### config.mk
export PLATFORM = asap7
export DESIGN_NAME = mul_div_unit
export DESIGN_NICKNAME = d
export VERILOG_FILES = /design/src/rtl/mul_div_unit.sv
export SDC_FILE = /design/constraint.sdc
export NUM_CORES = 1
export LEC_CHECK = 0
export BUFFER_PORTS_ARGS = -buffer_cell BUFx2_ASAP7_75t_R
export CAP_MARGIN = 20
export CORE_MARGIN = 2.5
export CORE_UTILIZATION = 56
export CORNER = TC
export CTS_BUF_LIST = BUFx4_ASAP7_75t_R
export DETAILED_ROUTE_END_ITERATION = 8
export PLACE_DENSITY = 0.81
export SYNTH_ARGS = -nofsm -noshare
export SYNTH_HDL_FRONTEND = slang
export SYNTH_SLANG_ARGS = --single-unit
### constraint.sdc
# times in ps, capacitances in fF
create_clock -name clk -period 400 [get_ports clk]
set_input_delay 80 -clock clk [delete_from_list [all_inputs] [get_ports clk]]
set_output_delay 80 -clock clk [all_outputs]
set_load 0.5 [all_outputs]
### src/rtl/mul_div_unit.sv
`default_nettype none
// +----------------------------------------------------------------------------+
// | mul_div_unit : iterative HI/LO multiply/divide unit, one bit per cycle.    |
// | Optional divider datapath is built when MD_DIV_EN is defined.              |
// | Rev 1.0 - initial release                                                  |
// +----------------------------------------------------------------------------+
module mul_div_unit #(
    parameter int XLEN  = 32,
    parameter int CNT_W = 6
) (
    input  logic            clk,
    input  logic            rst,
    input  logic            W_start,
    input  logic [1:0]      W_op,
    input  logic [XLEN-1:0] W_rs,
    input  logic [XLEN-1:0] W_rt,
    input  logic [1:0]      W_hilo_wea,
    input  logic [XLEN-1:0] W_hilo_data,
    output logic            MD_busy,
    output logic            MD_done,
    output logic [XLEN-1:0] MD_hi,
    output logic [XLEN-1:0] MD_lo
);

    typedef enum logic [1:0] {
        S_IDLE = 2'd0,
        S_RUN  = 2'd1,
        S_FIX  = 2'd2
    } state_t;

    localparam logic [CNT_W-1:0] C_LAST_ITER = CNT_W'(XLEN - 1);

    state_t            r_state;
    state_t            w_state_nxt;
    logic [CNT_W-1:0]  r_cnt;

    logic [XLEN-1:0]   r_m;
    logic [XLEN-1:0]   r_acc_hi;
    logic [XLEN-1:0]   r_acc_lo;
    logic              r_neg_q;
    logic [XLEN-1:0]   r_hi;
    logic [XLEN-1:0]   r_lo;
    logic              r_done;

    logic              w_op_ok;
    logic              w_accept;
    logic              w_rs_neg;
    logic              w_rt_neg;
    logic [XLEN-1:0]   w_rs_mag;
    logic [XLEN-1:0]   w_rt_mag;
    logic [XLEN:0]     w_sum;
    logic [XLEN-1:0]   w_step_hi;
    logic [XLEN-1:0]   w_step_lo;
    logic [2*XLEN-1:0] w_prod;
    logic [XLEN-1:0]   w_fix_hi;
    logic [XLEN-1:0]   w_fix_lo;

`ifdef MD_DIV_EN
    logic              r_is_div;
    logic              r_neg_r;
    logic              r_div0;
    logic [XLEN-1:0]   r_rs;
    logic [XLEN:0]     w_shift;
    logic [XLEN:0]     w_diff;
    logic              w_ge;

    assign w_op_ok = 1'b1;
`else
    // Without the divider, DIV/DIVU requests are simply never accepted.
    assign w_op_ok = ~W_op[1];
`endif

    assign w_accept = (r_state == S_IDLE) & W_start & w_op_ok;
    assign MD_busy  = (r_state != S_IDLE);
    assign MD_done  = r_done;
    assign MD_hi    = r_hi;
    assign MD_lo    = r_lo;

    // W_op[0] clear selects the signed flavour of either operation.
    assign w_rs_neg = ~W_op[0] & W_rs[XLEN-1];
    assign w_rt_neg = ~W_op[0] & W_rt[XLEN-1];
    assign w_rs_mag = w_rs_neg ? -W_rs : W_rs;
    assign w_rt_mag = w_rt_neg ? -W_rt : W_rt;

    always_ff @(posedge clk or negedge rst) begin
        if (!rst) begin
            r_state <= S_IDLE;
            r_cnt   <= '0;
        end else begin
            r_state <= w_state_nxt;
            if (r_state == S_RUN && r_cnt != C_LAST_ITER) begin
                r_cnt <= r_cnt + 1'b1;
            end else begin
                r_cnt <= '0;
            end
        end
    end

    always_comb begin
        w_state_nxt = r_state;
        case (r_state)
            S_IDLE:  if (w_accept) w_state_nxt = S_RUN;
            S_RUN:   if (r_cnt == C_LAST_ITER) w_state_nxt = S_FIX;
            S_FIX:   w_state_nxt = S_IDLE;
            default: w_state_nxt = S_IDLE;
        endcase
    end

    // Shift-add step: {carry, acc_hi, acc_lo} shifts right once per cycle.
    always_comb begin
        w_sum     = r_acc_lo[0] ? ({1'b0, r_acc_hi} + {1'b0, r_m}) : {1'b0, r_acc_hi};
        w_step_hi = w_sum[XLEN:1];
        w_step_lo = {w_sum[0], r_acc_lo[XLEN-1:1]};
`ifdef MD_DIV_EN
        // Restoring step: acc_hi holds the partial remainder, acc_lo the dividend/quotient.
        w_shift = {r_acc_hi, r_acc_lo[XLEN-1]};
        w_diff  = w_shift - {1'b0, r_m};
        w_ge    = ~w_diff[XLEN];
        if (r_is_div) begin
            w_step_hi = w_ge ? w_diff[XLEN-1:0] : w_shift[XLEN-1:0];
            w_step_lo = {r_acc_lo[XLEN-2:0], w_ge};
        end
`endif
    end

    always_comb begin
        w_prod   = {r_acc_hi, r_acc_lo};
        w_prod   = r_neg_q ? -w_prod : w_prod;
        w_fix_hi = w_prod[2*XLEN-1:XLEN];
        w_fix_lo = w_prod[XLEN-1:0];
`ifdef MD_DIV_EN
        if (r_is_div) begin
            if (r_div0) begin
                w_fix_hi = r_rs;
                w_fix_lo = '1;
            end else begin
                w_fix_hi = r_neg_r ? -r_acc_hi : r_acc_hi;
                w_fix_lo = r_neg_q ? -r_acc_lo : r_acc_lo;
            end
        end
`endif
    end

    always_ff @(posedge clk or negedge rst) begin
        if (!rst) begin
            r_m      <= '0;
            r_acc_hi <= '0;
            r_acc_lo <= '0;
            r_neg_q  <= 1'b0;
        end else if (w_accept) begin
            r_acc_hi <= '0;
            r_neg_q  <= w_rs_neg ^ w_rt_neg;
`ifdef MD_DIV_EN
            r_m      <= W_op[1] ? w_rt_mag : w_rs_mag;
            r_acc_lo <= W_op[1] ? w_rs_mag : w_rt_mag;
`else
            r_m      <= w_rs_mag;
            r_acc_lo <= w_rt_mag;
`endif
        end else if (r_state == S_RUN) begin
            r_acc_hi <= w_step_hi;
            r_acc_lo <= w_step_lo;
        end
    end

`ifdef MD_DIV_EN
    always_ff @(posedge clk or negedge rst) begin
        if (!rst) begin
            r_is_div <= 1'b0;
            r_neg_r  <= 1'b0;
            r_div0   <= 1'b0;
            r_rs     <= '0;
        end else if (w_accept) begin
            r_is_div <= W_op[1];
            r_neg_r  <= w_rs_neg;
            r_div0   <= (W_rt == '0);
            r_rs     <= W_rs;
        end
    end
`endif

    // Architectural HI/LO change only at the end of FIX or on an idle direct write.
    always_ff @(posedge clk or negedge rst) begin
        if (!rst) begin
            r_hi   <= '0;
            r_lo   <= '0;
            r_done <= 1'b0;
        end else if (r_state == S_FIX) begin
            r_hi   <= w_fix_hi;
            r_lo   <= w_fix_lo;
            r_done <= 1'b1;
        end else begin
            r_done <= 1'b0;
            if (r_state == S_IDLE && !w_accept) begin
                if (W_hilo_wea[1]) r_hi <= W_hilo_data;
                if (W_hilo_wea[0]) r_lo <= W_hilo_data;
            end
        end
    end

endmodule
`default_nettype wire

==> impl_metrics.yaml, run 1 <==
power_and_ir_drop:
  swShare_pct: 42.15
  clkPwrFrac_pct: 7.4
  p_int_mw: 2.372
  pwr-share-seq_pct: 24.1
  p_sw_mw: 1.729
  power.leakage_nw: 171.7
  worst_ir_drop_vdd_v: 0.006624
  p_per_area_nw_per_um2: 16860
  combPwrFrac_pct: 68.5
  power_mw: 4.101
logic_synthesis:
  synth_cell_types: 39
  synthTopCellsByCount: "NAND2x1, DFFASRHQNx1, INVx1"
  yosysTopAreaCellShare_pct: 30.46
  yosysWarnings: 1
  yosys_most_used_dff: "DFFASRHQNx1"
  ys_top_cells_by_area: "DFFASRHQNx1, XNOR2x2, NAND2x1"
  ys_seq_elements: 170
  syn_inst: 1618
  syn_area_per_cell_um2: 0.1308
  seq_area_frac_synth_pct: 30.46
  yosys.area.top_type: "DFFASRHQNx1"
  async_flop_share_pct: 100.0
  syn_area_um2: 211.6
  yosysMostFrequentCell: "NAND2x1"
routing:
  routed-wl-m4_um: 818
  remaining_drc_errors: 0
  postRouteAntennaNets: 0
  vias: 17220
  via_per_inst: 8.037
  wl_m2_um: 1875
  drt_iter0_drc: 575
  wl_m3_um: 2594
  wl_um: 5494
  wire_per_inst_um: 2.564
  drt_pass1_iterations: 4
global_route:
  use_m3_pct: 21.10
  grt_most_used_layer: "M2"
  globalRoutem4Util_pct: 2.950
  first_global_vias: 15000
  grt_use_total_pct: 10.78
  grt_overflow: 0
  use_m2_pct: 25.64
  grt_max_degree: 73
  grt_pass1_wl_um: 8246
worst_setup_path:
  critPathTopFamily: "compound AO/OA/AOI/OAI gates"
  endpoint_kind: "register"
  cp.required_ps: 476
  crit_buf_inv: 2
  critical_path.max_fanout: 4
  slowest_delay_ps: 74
  crit_chain: "INVx2 > FAx1 > MAJx2 > MAJx2 > AOI21x1 > AOI211x1 > BUFx3 > OA21x2 > OA31x2 > OA21x2 > OR3x1"
  cpMaxStageDelayCell: "DFFASRHQNx1"
  path_class: "reg2reg"
  crit_path_start_kind: "register"
  critPathArrivalTime_ps: 476
timing:
  maxSlewHeadroom_pct: 40.77
  tightest_slew_ps: 189.5
  fin_worst_skew_ps: 6.882
  fin_crit_sh_pct: 100.0
  hold_viol_final: 0
  slew_violations: 0
  period_needed_ps: 400.2
  setup_viol: 1
  fmax_mhz: 2499
  rsz0062_at_grt: "yes"
  final.setup.worst_slack_ps: -0.1945
layout:
  drive_gt1_share_pct: 42.83
  seqCellArea_um2: 64.44
  layout.cells.non_filler: 2143
  diodes: 0
  fillCellCount: 1923
  final_net_count: 2092
  fin_area_um2: 243.3
  multi_input_area_um2: 131.0
  area_delta_synth_final_pct: 14.97
placed_design:
  port_buffers: 168
  dpl_cell_area_um2: 239.0
  dp_cells: 2105
  hpwl_um: 4370
  gp_congestion: 0.6161
  pre_cts_ws_ps: -49.80
cts:
  cts_tree: "done"
  h-tree-depth: 4
  clk_latency_ps: 82
  clock_sinks: 170
  clock-root-buffer: "BUFx4"
  clk_pin_slew_ps: 31
  cts-buffers-inserted: 17
  ctsResizeCount: 0
  clk_path_buf_depth: 2
die:
  coreArea_um2: 371.6
  die_y_um: 24.44
  num_io_pins: 169
  dieArea_um2: 597.2
  num_rows: 71
  start_util_pct: 56.94
  fp.dieW_um: 24.44
hold_path:
  holdCritPathClass: "in2async"
run_status:
  violations: "negative setup slack"
  run_status: "finished, violations left"
flow_run:
  max-cap-violations: 0
## cells by family after synthesis
logic type | after synthesis | synth area share [%]
buffers and inverters | 273 | 7.600
adder cells (fa/ha/maj) | 28 | 1.771
XOR/XNOR | 179 | 13.57
AND/OR/NAND/NOR | 501 | 21.72
flip-flops | 170 | 30.46
other | 1 | 0.02067
AO/OA/AOI/OAI | 466 | 24.87
## power by group through the flow
| stage | sequential [mW] | combinational (mW) | clock [mW] |
|---|---|---|---|
| finish | 0.989 | 2.81 | 0.302 |
| detailed placement | 1.00 | 2.76 | 0 |
| global placement | 0.996 | 2.72 | 0 |
| floorplan | 0.946 | 2.30 | 0 |
| CTS | 0.985 | 2.77 | 0.302 |
| global route | 1.00 | 2.91 | 0.318 |
## final cells by class
cell class	instances	share of cell area (%)
tie cells	170	3.056
inverters	135	2.445
clock inverters	15	0.8450
multi-input cells	1174	53.86
well taps	142	1.702
repair buffers	320	10.89
clock buffers	17	0.7132
flip-flops and latches	170	26.49
## metrics by stage
step,TNS (ps),util [%],hold slack [ps]
after floorplan,-150.7,-,58.84
after global placement,-224.0,64.31,66.61
after detailed placement,-286.9,64.31,67.56
after CTS,0,65.33,1.997
after global routing,-24.31,65.46,14.05
final,-0.1945,65.46,17.94
## worst paths after layout
path / startpoint / endpoint / slack (ps) / cells after the start
hold reg to reg: r_cnt[5] / r_state[1] / 66 / 1
max in group asynchronous: rst / r_acc_lo[4] / 253 / 3
min in group clk: W_op[0] / r_neg_q / 19 / 3
setup reg to reg: r_acc_hi[1] / r_acc_hi[25] / -0.2 / 11
setup / recovery: r_acc_hi[1] / r_acc_hi[25] / -0.2 / 11
hold / removal: rst / r_m[8] / 18 / 2
## per-layer routing
metal	vias up	part of all wire (%)
M1	6220	-
M2	9331	34
M3	1509	47
M4	157	15
M5	4	3.7
M6	2	0
M7	-	0.018
## sequential cells by signal, indices dropped and copies added, names as in the netlist, 2 cells and up
signal	count
r_cnt	6
MD_lo	32
r_acc_lo	32
r_state	2
r_acc_hi	32
MD_hi	32
r_m	32
## cells in the final DEF, fill, tap and decap left out, types with 30 or more instances in the layout
| master | synthesis | routed |
|---|---|---|
| AO21x1 | 85 | 85 |
| XOR2x2 | 61 | 61 |
| NAND2x1 | 172 | 172 |
| OR2x2 | 40 | 40 |
| TIEHIx1 | 1 | 170 |
| OR4x1 | 32 | 32 |
| OR3x1 | 63 | 63 |
| OA211x2 | 102 | 102 |
| OA21x2 | 100 | 100 |
| AND3x1 | 52 | 52 |
| XNOR2x2 | 118 | 118 |
| BUFx2 | 132 | 168 |
| INVx1 | 135 | 133 |
| DFFASRHQNx1 | 170 | 170 |
| AND2x2 | 39 | 39 |
| AND4x1 | 48 | 48 |
| BUFx3 | 4 | 138 |
| AOI21x1 | 74 | 74 |
| AO32x1 | 30 | 30 |
## timing repair
item,in CTS,in global routing
setup buffers,0,5
gates cloned,0,0
pin swaps,1,8
endpoints found under the setup margin,3,9
hold endpoints to repair,0,3
hold buffers,0,1
Power figures use the tool's default switching activity.
==> inputs of run 2 (changes only) <==
CORE_UTILIZATION = 50   (was 56)
PLACE_DENSITY = 0.74   (was 0.81)
==> impl_metrics.yaml, run 2 (same netlist as run 1, synthesis figures left out) <==
run_status:
  run_status: "finished, violations left"
  violations: "negative setup slack"
worst_setup_path:
  timing.rr.start: "r_acc_hi[1]"
  crit_path_start_kind: "register"
  ff2ff_setup_slack_ps: -2
  endpoint_kind: "register"
  path_class: "reg2reg"
  r2r_cells: 11
  cp.required_ps: 475
  critPathArrivalTime_ps: 477
  critical_path.max_fanout: 4
  r2r-end: "r_acc_hi[25]"
layout:
  diodes: 0
  fillCellCount: 2243
  fin_area_um2: 242.6
  post-route-util_pct: 58.38
  layout_commonest_cell: "NAND2x1"
  final_cell_mix: "NAND2x1, DFFASRHQNx1, TIEHIx1"
  layout.cells.non_filler: 2148
  area_delta_synth_final_pct: 14.63
  drive_gt1_share_pct: 42.74
  final_net_count: 2090
power_and_ir_drop:
  worst_ir_drop_vdd_v: 0.005225
  power_mw: 4.067
  power.leakage_nw: 171.4
  p_per_area_nw_per_um2: 16770
placed_design:
  hpwl_um: 4388
  dpl_cell_area_um2: 239.1
  port_buffers: 168
  gp_congestion: 0.6116
  dp_cells: 2111
  pre_cts_ws_ps: -53.52
die:
  die_y_um: 25.57
  dieArea_um2: 653.9
  start_util_pct: 50.92
  fp.dieW_um: 25.57
  num_io_pins: 169
  coreArea_um2: 415.5
  num_rows: 75
timing:
  tightest_slew_ps: 150.8
  period_needed_ps: 402.2
  maxSlewHeadroom_pct: 52.88
  rsz0062_at_grt: "yes"
  setup_viol: 1
  final.setup.worst_slack_ps: -2.179
  final.setup.tns_ps: -2.179
  fin_hold_ws_ps: 4.733
  fin_worst_skew_ps: 6.822
  fin_crit_sh_pct: 100.5
  slew_violations: 0
  hold_viol_final: 0
  fmax_mhz: 2486
routing:
  drt_iter0_drc: 399
  wire_per_inst_um: 2.551
  postRouteAntennaNets: 0
  vias: 16910
  wl_um: 5480
  via_per_inst: 7.872
  remaining_drc_errors: 0
  wl_m2_um: 2011
  routed-wl-m4_um: 746
  wl_m3_um: 2519
  drt_pass1_iterations: 4
cts:
  clock_sinks: 170
  clock-root-buffer: "BUFx4"
  ctsResizeCount: 0
  clk_path_buf_depth: 2
  clk_latency_ps: 83
  cts-buffers-inserted: 17
  cts_tree: "done"
  cts_hold_buf: 0
  clk_pin_slew_ps: 27
  h-tree-depth: 4
global_route:
  grt_pass1_wl_um: 8181
  first_global_vias: 14780
  grt_overflow: 0
  grt_max_degree: 71
  grt_use_total_pct: 9.854
flow_run:
  max-cap-violations: 0
hold_path:
  holdCritPathClass: "in2async"
run 2: final cells by class:
type	count	area [um2]	share of cell area, %
clock buffers	20	2.041	0.8415
clock inverters	11	0.9040	0.3727
inverters	135	5.949	2.452
multi-input cells	1174	131.0	54.02
flip-flops and latches	170	64.44	26.57
well taps	150	4.374	1.803
tie cells	170	7.436	3.065
repair buffers	318	26.39	10.88
run 2: where the power goes:
group          total, mW  internal, mW  switching (mW)
sequential         0.991         0.782           0.209
clock              0.283         0.101           0.182
combinational       2.79          1.49            1.30
run 2: repair_timing:
action | in CTS | in global routing
setup endpoints to repair | 3 | 8
pin swaps | 1 | 4
setup buffers | 0 | 6
run 2: metal layers:
metal,vias to the layer above,GRT usage [%]
M7,-,0
M6,2,0
M5,2,2.648
M4,137,2.909
M3,1333,18.78
M2,9219,23.85
M1,6215,-
run 2: worst max-delay path by stage:
stage | depth (start not counted) | slack (ps) | end | from
2_1_floorplan | 8 | -30 | r_acc_lo[31] | W_rt[1]
3_3_place_gp | 9 | -48 | r_m[30] | W_rs[1]
3_5_place_dp | 9 | -54 | r_m[30] | W_rs[1]
4_1_cts | 10 | 3 | r_acc_hi[17] | r_acc_hi[1]
5_1_grt | 11 | -11 | r_acc_hi[25] | r_acc_hi[1]
6_report | 11 | -2 | r_acc_hi[25] | r_acc_hi[1]
run 2: worst max-delay path, cell delays in order (launching register included):
cell	delay [ps]
DFFASRHQNx1	75
INVx2	20
FAx1	25
MAJx2	34
MAJx2	31
AOI21x1	26
AOI211x1	45
BUFx3	35
OA21x2	26
OA31x2	27
OA21x2	20
OR3x1	29
==> inputs of run 3 (changes only) <==
ABC_AREA = 1   (was unset)
PLACE_DENSITY = 0.73   (was 0.74)
==> impl_metrics.yaml, run 3 <==
logic_synthesis:
  synthXorXnorAreaFrac_pct: 8.980
  yosysMostFrequentCell: "INVx1"
  async_flop_share_pct: 100.0
  syn_area_per_cell_um2: 0.1216
  yosys.area.top_type: "DFFASRHQNx1"
  syn_area_um2: 236.6
  synth_fa_ha_area_share_pct: 0.08629
  yosys_most_used_dff: "DFFASRHQNx1"
  yosysWarnings: 1
  seq_area_frac_synth_pct: 27.24
  synth_comb_area_leader: "simple AND/OR/NAND/NOR gates"
  ys_top_cells_by_area: "DFFASRHQNx1, OAI21x1, NAND2x1"
  yosysTopAreaCellShare_pct: 27.24
  synth_cell_types: 45
  synthTopCellsByCount: "INVx1, NAND2x1, NOR2x1"
  ys_seq_elements: 170
  syn_inst: 1946
  synth_compound_area_share_pct: 25.86
  synth-simple-area-share_pct: 29.23
worst_setup_path:
  endpoint_kind: "register"
  crit_path_start_kind: "register"
  critical_path.max_fanout: 5
  crit_buf_inv: 0
  crit_chain: "NAND2x1 > NOR2x1 > NAND2x1 > NOR3x1 > AOI21x1 > NOR3x2 > NAND2x1 > XNOR2x1 > AO21x2"
  cpMaxStageDelayCell: "DFFASRHQNx1"
  timing.rr.start: "r_acc_lo[5]"
  ff2ff_setup_slack_ps: 46
  critPathTopFamily: "simple AND/OR/NAND/NOR gates"
  path_class: "reg2reg"
  cp_common_cell: "NAND2x1"
  r2r_cells: 9
  r2r-end: "MD_hi[11]"
  cp.required_ps: 466
  critPathArrivalTime_ps: 419
  slowest_delay_ps: 84
placed_design:
  port_buffers: 168
  pre_cts_ws_ps: 41.99
  gp_congestion: 0.5820
  hpwl_um: 4876
  dpl_cell_area_um2: 258.2
timing:
  slew_violations: 0
  setup_viol: 0
  final.setup.tns_ps: 0
  fmax_mhz: 2828
  hold_viol_final: 0
  final.setup.worst_slack_ps: 46.42
  fin_crit_sh_pct: 88.40
  maxSlewHeadroom_pct: 34.39
  rsz0062_at_grt: "no"
  fin_worst_skew_ps: 6.807
  tightest_slew_ps: 210.0
  fin_hold_ws_ps: 13.01
  period_needed_ps: 353.6
routing:
  drt_pass1_iterations: 4
  wire_per_inst_um: 2.400
  vias: 17940
  postRouteAntennaNets: 0
  wl_um: 5849
  via_per_inst: 7.359
  drt_iter0_drc: 381
  remaining_drc_errors: 0
cts:
  clock_sinks: 170
  clock-root-buffer: "BUFx4"
  h-tree-depth: 4
  clk_latency_ps: 84
  ctsResizeCount: 0
  cts_hold_buf: 0
  clk_pin_slew_ps: 31
  cts-buffers-inserted: 17
  cts_tree: "done"
  postCtsSetupRepairBufs: 0
  clk_path_buf_depth: 2
flow_run:
  max-cap-violations: 0
global_route:
  grt_pass1_wl_um: 8840
  grt_overflow: 0
  grt_use_total_pct: 9.754
  first_global_vias: 16030
  grt_max_degree: 79
die:
  dieArea_um2: 715.6
  die_y_um: 26.75
  start_util_pct: 51.09
  num_rows: 79
  num_io_pins: 169
  fp.dieW_um: 26.75
  coreArea_um2: 463.0
power_and_ir_drop:
  power_mw: 4.695
  p_per_area_nw_per_um2: 17900
  worst_ir_drop_vdd_v: 0.006715
  power.leakage_nw: 174.8
layout:
  fin_area_um2: 262.2
  diodes: 0
  layout_commonest_cell: "INVx1"
  area_delta_synth_final_pct: 10.85
  final_net_count: 2370
  drive_gt1_share_pct: 25.45
  final_cell_mix: "INVx1, NAND2x1, NOR2x1"
run_status:
  run_status: "finished clean"
hold_path:
  holdCritPathClass: "in2async"
==> run 3: area by class of cell <==
type                            instances  area (um2)
Timing Repair Buffer                  231       18.31
Tap cell                              158       4.607
Inverter                              265       11.69
Clock buffer                           17       1.735
Sequential cell                       170       64.44
Tie cell                              170       7.436
Multi-Input combinational cell       1411       151.7
Clock inverter                         15       2.260
Fill cell                            2528       200.8
==> run 3: cell families after synthesis <==
family,Yosys count
compound gates,564
fa+ha+maj,1
simple gates,714
xor+xnor,132
buf+inv,364
flops,170
other cells,1
==> run 3: power by group <==
part / internal, mW / total, mW / leakage [nW] / switching (mW)
clock network: 0.0980 / 0.304 / 3.78 / 0.206
logic: 1.41 / 3.27 / 142 / 1.86
registers: 0.847 / 1.12 / 29.1 / 0.269
total: 2.35 / 4.69 / 175 / 2.34
==> run 3: worst max-delay path by stage <==
stage | startpoint | end | slack [ps] | depth (start not counted)
2_1_floorplan | r_acc_hi[1] | r_acc_hi[27] | 81 | 13
3_3_place_gp | W_rs[0] | r_m[25] | 44 | 10
3_5_place_dp | W_rs[0] | r_m[25] | 42 | 10
4_1_cts | r_acc_lo[5] | MD_hi[11] | 54 | 9
5_1_grt | r_acc_hi[3] | r_acc_hi[30] | 36 | 11
6_report | r_acc_lo[5] | MD_hi[11] | 46 | 9
==> run 3: per-layer routing <==
layer  wire, um  up-vias  GRT usage [%]  share of wire [%]
M1            -     6779              -                  -
M2         2303     9909          24.11                 39
M3         2702     1150          18.65                 46
M4          672       97          2.458                 11
M5          170        0          2.351                2.9
M6            0        0              0                  0
M7            0        -              0                  0
==> run 3: stage by stage <==
step           utilization (%)  instances
4_1_cts                  56.63       2437
6_report                 56.63       2437
2_1_floorplan                -       2115
3_5_place_dp             55.77       2405
3_3_place_gp             55.77       2405
5_1_grt                  56.63       2437
